==> src/rtl/usr_tx_ctrl_if.sv <==
// Word-input handshake for usr_tx_ctrl: a 4-bit word plus its shift direction.
interface usr_tx_ctrl_if;
   logic       in_valid;
   logic       in_ready;
   logic [3:0] in_data;
   logic       msb_first;

   modport master (output in_valid, in_data, msb_first, input in_ready);
   modport slave  (input in_valid, in_data, msb_first, output in_ready);
endinterface

==> src/rtl/usr_tx_ctrl.sv <==
// Serialises 4-bit words through an external 4-bit universal shift register:
// one load cycle, four shift cycles, then an optional idle gap.
module usr_tx_ctrl #(
   parameter logic FILL_BIT   = 1'b0,
   parameter int   GAP_CYCLES = 0
) (
   input  logic         clk,
   input  logic         rst_n,
   usr_tx_ctrl_if.slave in_if,
   output logic         s1,
   output logic         s0,
   output logic         sr,
   output logic         sl,
   output logic [3:0]   pdin,
   input  logic [3:0]   pdout,
   output logic         sdo,
   output logic         sdo_valid,
   output logic         done
);

   typedef enum logic [1:0] {IDLE, LOAD, SHIFT, GAP} state_t;

   localparam logic [3:0] GAP_LAST = (GAP_CYCLES > 0) ? 4'(GAP_CYCLES - 1) : 4'd0;

   state_t     state;
   logic [1:0] cnt;
   logic [3:0] gcnt;
   logic       dir;
   logic       rdy_q;

   assign in_if.in_ready = rdy_q;

   // sdo_valid is only set in SHIFT, so it doubles as the gate that forces sdo low elsewhere.
   assign sdo = sdo_valid & (dir ? pdout[3] : pdout[0]);

   always_ff @(posedge clk or negedge rst_n) begin
      if (!rst_n) begin
         state     <= IDLE;
         cnt       <= 2'd0;
         gcnt      <= 4'd0;
         pdin      <= 4'd0;
         dir       <= 1'b0;
         rdy_q     <= 1'b1;
         s1        <= 1'b0;
         s0        <= 1'b0;
         sr        <= 1'b0;
         sl        <= 1'b0;
         sdo_valid <= 1'b0;
         done      <= 1'b0;
      end else begin
         case (state)
            IDLE: begin
               if (in_if.in_valid && rdy_q) begin
                  pdin      <= in_if.in_data;
                  dir       <= in_if.msb_first;
                  rdy_q     <= 1'b0;
                  {s1, s0}  <= 2'b11;
                  state     <= LOAD;
               end
            end

            LOAD: begin
               cnt       <= 2'd0;
               {s1, s0}  <= dir ? 2'b10 : 2'b01;
               sr        <= FILL_BIT;
               sl        <= FILL_BIT;
               sdo_valid <= 1'b1;
               done      <= 1'b0;
               state     <= SHIFT;
            end

            SHIFT: begin
               cnt  <= cnt + 2'd1;
               done <= (cnt == 2'd2);
               if (cnt == 2'd3) begin
                  {s1, s0}  <= 2'b00;
                  sr        <= 1'b0;
                  sl        <= 1'b0;
                  sdo_valid <= 1'b0;
                  done      <= 1'b0;
                  gcnt      <= 4'd0;
                  if (GAP_CYCLES > 0) begin
                     state <= GAP;
                  end else begin
                     rdy_q <= 1'b1;
                     state <= IDLE;
                  end
               end
            end

            GAP: begin
               if (gcnt == GAP_LAST) begin
                  gcnt  <= 4'd0;
                  rdy_q <= 1'b1;
                  state <= IDLE;
               end else begin
                  gcnt <= gcnt + 4'd1;
               end
            end

            default: begin
               rdy_q <= 1'b1;
               state <= IDLE;
            end
         endcase
      end
   end

endmodule

==> src/flat_wrapper.sv <==
// flat-port wrapper written by rule: the top's interface ports become plain ports
module usr_tx_ctrl_flat 
#(
   parameter logic FILL_BIT   = 1'b0,
   parameter int   GAP_CYCLES = 0
)
  (clk, rst_n, s1, s0, sr, sl, pdin, pdout, sdo, sdo_valid, done, in_if_in_valid, in_if_in_data, in_if_msb_first, in_if_in_ready);
  usr_tx_ctrl_if in_if_i ();
  input  logic clk;
  input  logic rst_n;
  output logic s1;
  output logic s0;
  output logic sr;
  output logic sl;
  output logic [3:0] pdin;
  input  logic [3:0] pdout;
  output logic sdo;
  output logic sdo_valid;
  output logic done;
  input wire logic [$bits(in_if_i.in_valid)-1:0] in_if_in_valid;
  input wire logic [$bits(in_if_i.in_data)-1:0] in_if_in_data;
  input wire logic [$bits(in_if_i.msb_first)-1:0] in_if_msb_first;
  output wire logic [$bits(in_if_i.in_ready)-1:0] in_if_in_ready;
  assign in_if_i.in_valid = in_if_in_valid;
  assign in_if_i.in_data = in_if_in_data;
  assign in_if_i.msb_first = in_if_msb_first;
  assign in_if_in_ready = in_if_i.in_ready;
  usr_tx_ctrl #(.FILL_BIT(FILL_BIT), .GAP_CYCLES(GAP_CYCLES)) u_core (.clk(clk), .rst_n(rst_n), .in_if(in_if_i), .s1(s1), .s0(s0), .sr(sr), .sl(sl), .pdin(pdin), .pdout(pdout), .sdo(sdo), .sdo_valid(sdo_valid), .done(done));
endmodule
==> config.mk <==
export PLATFORM = ihp-sg13g2
export DESIGN_NAME = usr_tx_ctrl_flat
export DESIGN_NICKNAME = d
export VERILOG_FILES = /design/src/rtl/usr_tx_ctrl_if.sv /design/src/rtl/usr_tx_ctrl.sv /design/src/flat_wrapper.sv
export SDC_FILE = /design/constraint.sdc
export NUM_CORES = 1
export LEC_CHECK = 0
export ABC_AREA = 1
export BUFFER_PORTS_ARGS = -buffer_cell sg13g2_buf_1
export CORE_AREA = 18 18 81 84
export CTS_BUF_LIST = sg13g2_buf_4
export CTS_CLUSTER_SIZE = 7
export DETAILED_ROUTE_END_ITERATION = 8
export DIE_AREA = 0 0 99 102
export SETUP_SLACK_MARGIN = 0.15
export SKIP_LAST_GASP = 1
export SYNTH_ARGS = -nofsm -noshare
export SYNTH_HDL_FRONTEND = slang
export SYNTH_SLANG_ARGS = --single-unit
==> constraint.sdc <==
create_clock -name clk -period 0.9 [get_ports clk]
set_input_delay 0.09 -clock clk [delete_from_list [all_inputs] [get_ports clk]]
set_output_delay 0.09 -clock clk [all_outputs]
set_load 0.01 [all_outputs]
======== Word-level counts from Yosys, hierarchy flattened ========
Index checks and enable logic that the tools add are counted.
W data, S select, Z words.
word-level totals
  bits in registers ....................... 19
  logic and storage cells ................. 57
  input bits .............................. 12
  output and inout port bits .............. 12
operators by class
  eq/ne operators ......................... 8
  $add $sub $neg .......................... 2
  reduce and logical (&&, ||, !) cells .... 13
  bitwise gates (word level) .............. 1
  mux-type cells .......................... 22
operators with widths
  operator               count
  $pmux W1 S3            3
  $eq A2 B2 Y1 const B   4
  $mux W2                4
  $mux W4                2
  $pmux W2 S4            1
  $pmux W4 S2            1
  $mux W1                7
  $ne A2 B1 Y1 const B   3
  $pmux W1 S2            3
  $reduce_and A2 Y1      3
  $reduce_and A3 Y1      2
  $reduce_bool A3 Y1     2
  $add A4 B1 Y4 const B  1
  $logic_not A4 Y1       1
  $pmux W2 S2            1
  $reduce_and A4 Y1      1
  $reduce_bool A2 Y1     2
  $add A2 B1 Y2 const B  1
  $eq A2 B1 Y1 const B   1
  $logic_not A2 Y1       1
  $and A1 B1 Y1          1
  $logic_and A1 B1 Y1    1

======== Longest topological paths before layout ========
  word-level depth ........................ 3
  mapped depth ............................ 7
  mapped depth without buffers ............ 7

======== Worst setup path after synthesis ========
OpenSTA, ideal clock, no wires.
  path kind ............................... register to register
  from .................................... reg u_core.rdy_q (netlist: u_core.in_if.in_ready)
  to ...................................... reg u_core.pdin[0]
  path slack .............................. 0.199 ns
  data required time ...................... 0.778 ns
  arrival time ............................ 0.579 ns
  library setup time ...................... 0.122 ns
  cell stages (with the launch flop) ...... 5
  clock period less this slack ............ 0.701 ns
  cell sequence ........................... dfrbpq_1 > nor2_2 > nor2b_2 > buf_8 > mux2_1
between the ends
  cells in the longest elaborated chain, start to end .. 2
RTL lines
  what                         RTL line           text
  start: declaration           usr_tx_ctrl.sv:29  logic rdy_q;
  start signal: assignment     usr_tx_ctrl.sv:43  rdy_q <= 1'b1;
  start signal: assignment     usr_tx_ctrl.sv:56  rdy_q <= 1'b0;
  start signal: assignment     usr_tx_ctrl.sv:85  rdy_q <= 1'b1;
  $logic_and A1 B1 Y1          usr_tx_ctrl.sv:53  if (in_if.in_valid && rdy_q) begin
  $reduce_and A2 Y1 (no line)  n/a
  end signal: assignment       usr_tx_ctrl.sv:54  pdin <= in_if.in_data;
  end: declaration             usr_tx_ctrl.sv:14  output logic [3:0] pdin,
No other way between the ends.
A chain may end at the register's enable or synchronous reset.

======== Worst setup path after layout ========
  from .................................... reg u_core.state[1]
  to ...................................... reg u_core.pdin[3]
between the ends
  cells in the longest elaborated chain, start to end .. 2
RTL lines
  what                         RTL line           text
  start: declaration           usr_tx_ctrl.sv:25  state_t state;
  start signal: assignment     usr_tx_ctrl.sv:38  state <= IDLE;
  start signal: assignment     usr_tx_ctrl.sv:58  state <= LOAD;
  start signal: assignment     usr_tx_ctrl.sv:69  state <= SHIFT;
  $logic_not A2 Y1             usr_tx_ctrl.sv:51  case (state)
  $reduce_and A2 Y1 (no line)  n/a
No other way between the ends.

==> impl_metrics.py <==
metrics = {
    "die": {
        "num_tap_cells": 0,
        "die_area_um2": 10100,
        "die_h_um": 102,
        "start_util_pct": 38.8,
        "core-area_um2": 4010,
        "die_x_um": 99,
        "placementRows": 17,
        "pin_count": 24,
    },
    "timing": {
        "drv_slew": 0,
        "fin_tns_setup_ns": 0,
        "rsz0062_at_grt": "true",
        "tightest_slew_ns": 0.236,
        "slew_headroom_pct": 90.6,
        "fanout_violations": 0,
        "fin_crit_sh_pct": 89.1,
        "clock.fmax_ghz": 1.25,
        "hold_violations": 0,
        "finalCriticalPeriod_ns": 0.802,
        "fin_worst_skew_ns": 0.00563,
        "setup_viol": 0,
    },
    "power": {
        "clockPowerShare_pct": 13.6,
        "p_switching_w": 0.000807,
        "seqPwrFrac_pct": 56.6,
        "leakagePower_nw": 140,
        "ir_worst_vdd_uv": 7740,
        "power_density_nw_per_um2": 1540,
        "internal_power_w": 0.00210,
        "power_frac_comb_pct": 29.8,
        "p_sw_share_pct": 27.8,
        "power_w": 0.00290,
    },
    "placed_design": {
        "port_buffers": 19,
        "dp.cells": 113,
        "gp_congestion": 0.489,
        "dpl.hpwl_um": 1920,
    },
    "finish": {
        "layout_commonest_cell": "buf_1",
        "diodes": 0,
        "syn_to_final_growth_pct": 21.4,
        "drive_gt1_share_pct": 29.5,
        "num-nets-final": 141,
        "stdcell_count": 129,
        "most-common-layout-cells": "30 x buf_1, 13 x inv_1, 13 x dfrbpq_1",
    },
    "critical_path": {
        "critPathLaunchType": "register",
        "crit_arrival_ns": 0.87,
        "r2r_slack_ns": 0.1,
        "critPathCaptureType": "register",
        "endpoint": "u_core.pdin[3]$_DFFE_PN0P_",
        "rr_startpoint": "u_core.state[1]$_DFFE_PN0P_",
        "r2r.worst_path.cells": 4,
        "cp-startpoint": "u_core.state[1]$_DFFE_PN0P_",
        "critPathRequiredTime_ns": 0.97,
        "cp_max_fo": 8,
        "crit_type": "reg2reg",
        "rr_endpoint": "u_core.pdin[3]$_DFFE_PN0P_",
    },
    "drt": {
        "dr_wl_metal4_um": 22,
        "wl_metal3_um": 1040,
        "viasPerCell": 5.25,
        "vias": 677,
        "drt_iter0_drc": 27,
        "wl_metal2_um": 1620,
        "drcViolationCount": 0,
        "dr.pass1.iters": 4,
        "ant_nets": 0,
        "wl_per_cell_um": 20.8,
        "finalWirelength_um": 2680,
    },
    "logic_synthesis": {
        "synthDistinctLibCells": 20,
        "synth-seq-area-share_pct": 56.7,
        "synth_area_leaders": "dfrbpq_1 57%, nand2_1 5.6%, a21oi_1 5.3%",
        "ys_ff_latch": 18,
        "yosysTopAreaCell": "dfrbpq_1",
        "yosys_warnings": 1,
        "syn_area_um2": 1550,
        "synth.top_cell.area_share_pct": 56.7,
        "syn-mean-instance-area_um2": 16.5,
        "syn_inst": 94,
    },
    "grt": {
        "grt_pass1_wl_um": 4290,
        "antenna_found_initial": 0,
        "grt_max_degree": 9,
        "globalRouteOverflowTotal": 0,
        "grt_pass1_vias": 697,
        "grt_util_all_layers_pct": 4.01,
    },
    "clock_network": {
        "clockRootBuffer": "buf_4",
        "cts_buffer_depth": 2,
        "cts_tree": "built",
        "htree_levels": 2,
        "cts_sinks": 18,
        "cts_buffers": 5,
        "clkTransAtPathRegs_ns": 0.04,
        "cts_hold_buf": 0,
        "clk_latency_ns": 0.19,
    },
    "outcome": {
        "outcome": "complete, no violations",
    },
    "flow_run": {
        "cap_viol_max_count": 0,
    },
    "worst_hold_path": {
        "hp-class": "in2reg",
    },
}
-- cells by family (layout without fill, tap and decap cells) --
| group | count (synthesis) | after routing | share of synthesized area (%) |
|---|---|---|---|
| other | 1 | 2 | 0.467 |
| flip-flops | 18 | 18 | 56.7 |
| buffers and inverters | 20 | 54 | 8.98 |
| AO/OA/AOI/OAI | 17 | 17 | 9.92 |
| AND/OR/NAND/NOR | 34 | 34 | 19.3 |
| multiplexers | 4 | 4 | 4.67 |
-- power groups by stage --
stage / clock, W / sequential (W) / combinational [W]
global route: 0.000442 / 0.00167 / 0.000989
floorplan: 0 / 0.00165 / 0.000509
CTS: 0.000410 / 0.00164 / 0.000793
finish: 0.000396 / 0.00164 / 0.000864
detailed placement: 0 / 0.00164 / 0.000729
global placement: 0 / 0.00163 / 0.000719
-- layout make-up --
cell class	count	area (µm²)
inverters	17	107
flip-flops and latches	18	891
clock buffers	5	72.6
multi-input cells	55	573
repair buffers	30	218
clock inverters	2	10.9
tie cells	2	14.5
fillers	252	2120
-- cell usage after synthesis (all sizes together) --
cell    number
inv         17
nand2       17
buf          3
nor3         1
dfrbpq      18
nand3b       1
nand2b       1
nand3        2
mux2         4
a21oi        9
tielo        1
nor2b        2
nor2        10
o21ai        8
-- sequential cells by signal (all words and copies together) (netlist names) --
name and flops:
u_core.s0 1, u_core.state 2, u_core.cnt 2, u_core.pdin 4
u_core.gcnt 4, u_core.s1 1, u_core.done 1, u_core.in_if.in_ready 1
u_core.sdo_valid 1, u_core.dir 1
-- worst max-delay path: stages (launching register included) --
cell,delay (ns)
dfrbpq_2,0.21
inv_2,0.04
nand2_2,0.07
nor2b_2,0.16
mux2_1,0.21
-- how the worst min path moves through the flow --
stage,start,endpoint,slack (ns),depth (start not counted)
after global routing,in_if_msb_first,u_core.dir$_DFFE_PN0P_,0.07,3
after CTS,in_if_msb_first,u_core.dir$_DFFE_PN0P_,0.06,3
after detailed placement,in_if_msb_first,u_core.dir$_DFFE_PN0P_,0.26,3
after global placement,in_if_msb_first,u_core.dir$_DFFE_PN0P_,0.26,3
after floorplan,rst_n,u_core.cnt[0]$_DFFE_PN0P_,0.19,0
final,in_if_msb_first,u_core.dir$_DFFE_PN0P_,0.07,3
-- stage by stage --
| stage | worst slack [ns] | hold WS (ns) | area (µm²) | util (%) |
|---|---|---|---|---|
| 5_1_grt | 0.0242 | 0.0713 | 1890 | 47.1 |
| 3_5_place_dp | 0.0940 | 0.261 | 1680 | 41.8 |
| 2_1_floorplan | 0.199 | 0.187 | 1560 | - |
| 3_3_place_gp | 0.112 | 0.260 | 1680 | 41.8 |
| 4_1_cts | 0.126 | 0.0577 | 1810 | 45.2 |
| 6_report | 0.0977 | 0.0654 | 1890 | 47.1 |
-- per-layer routing --
| metal | share of wire (%) | global-route usage, % | up-vias |
|---|---|---|---|
| Metal5 | 0 | 0 | - |
| Metal4 | 0.82 | 0 | 0 |
| Metal3 | 39 | 5.76 | 7 |
| Metal2 | 60 | 10.8 | 298 |
| Metal1 | - | - | 372 |
-- timing repair --
| item | CTS | global route |
|---|---|---|
| gates resized for setup | 7 | 13 |
| setup buffers | 5 | 4 |
| hold endpoints to repair | 0 | 0 |
| endpoints found under the setup margin | 13 | 16 |
| pin swaps | 2 | 6 |
No activity file was read; power rests on OpenSTA's default activity.
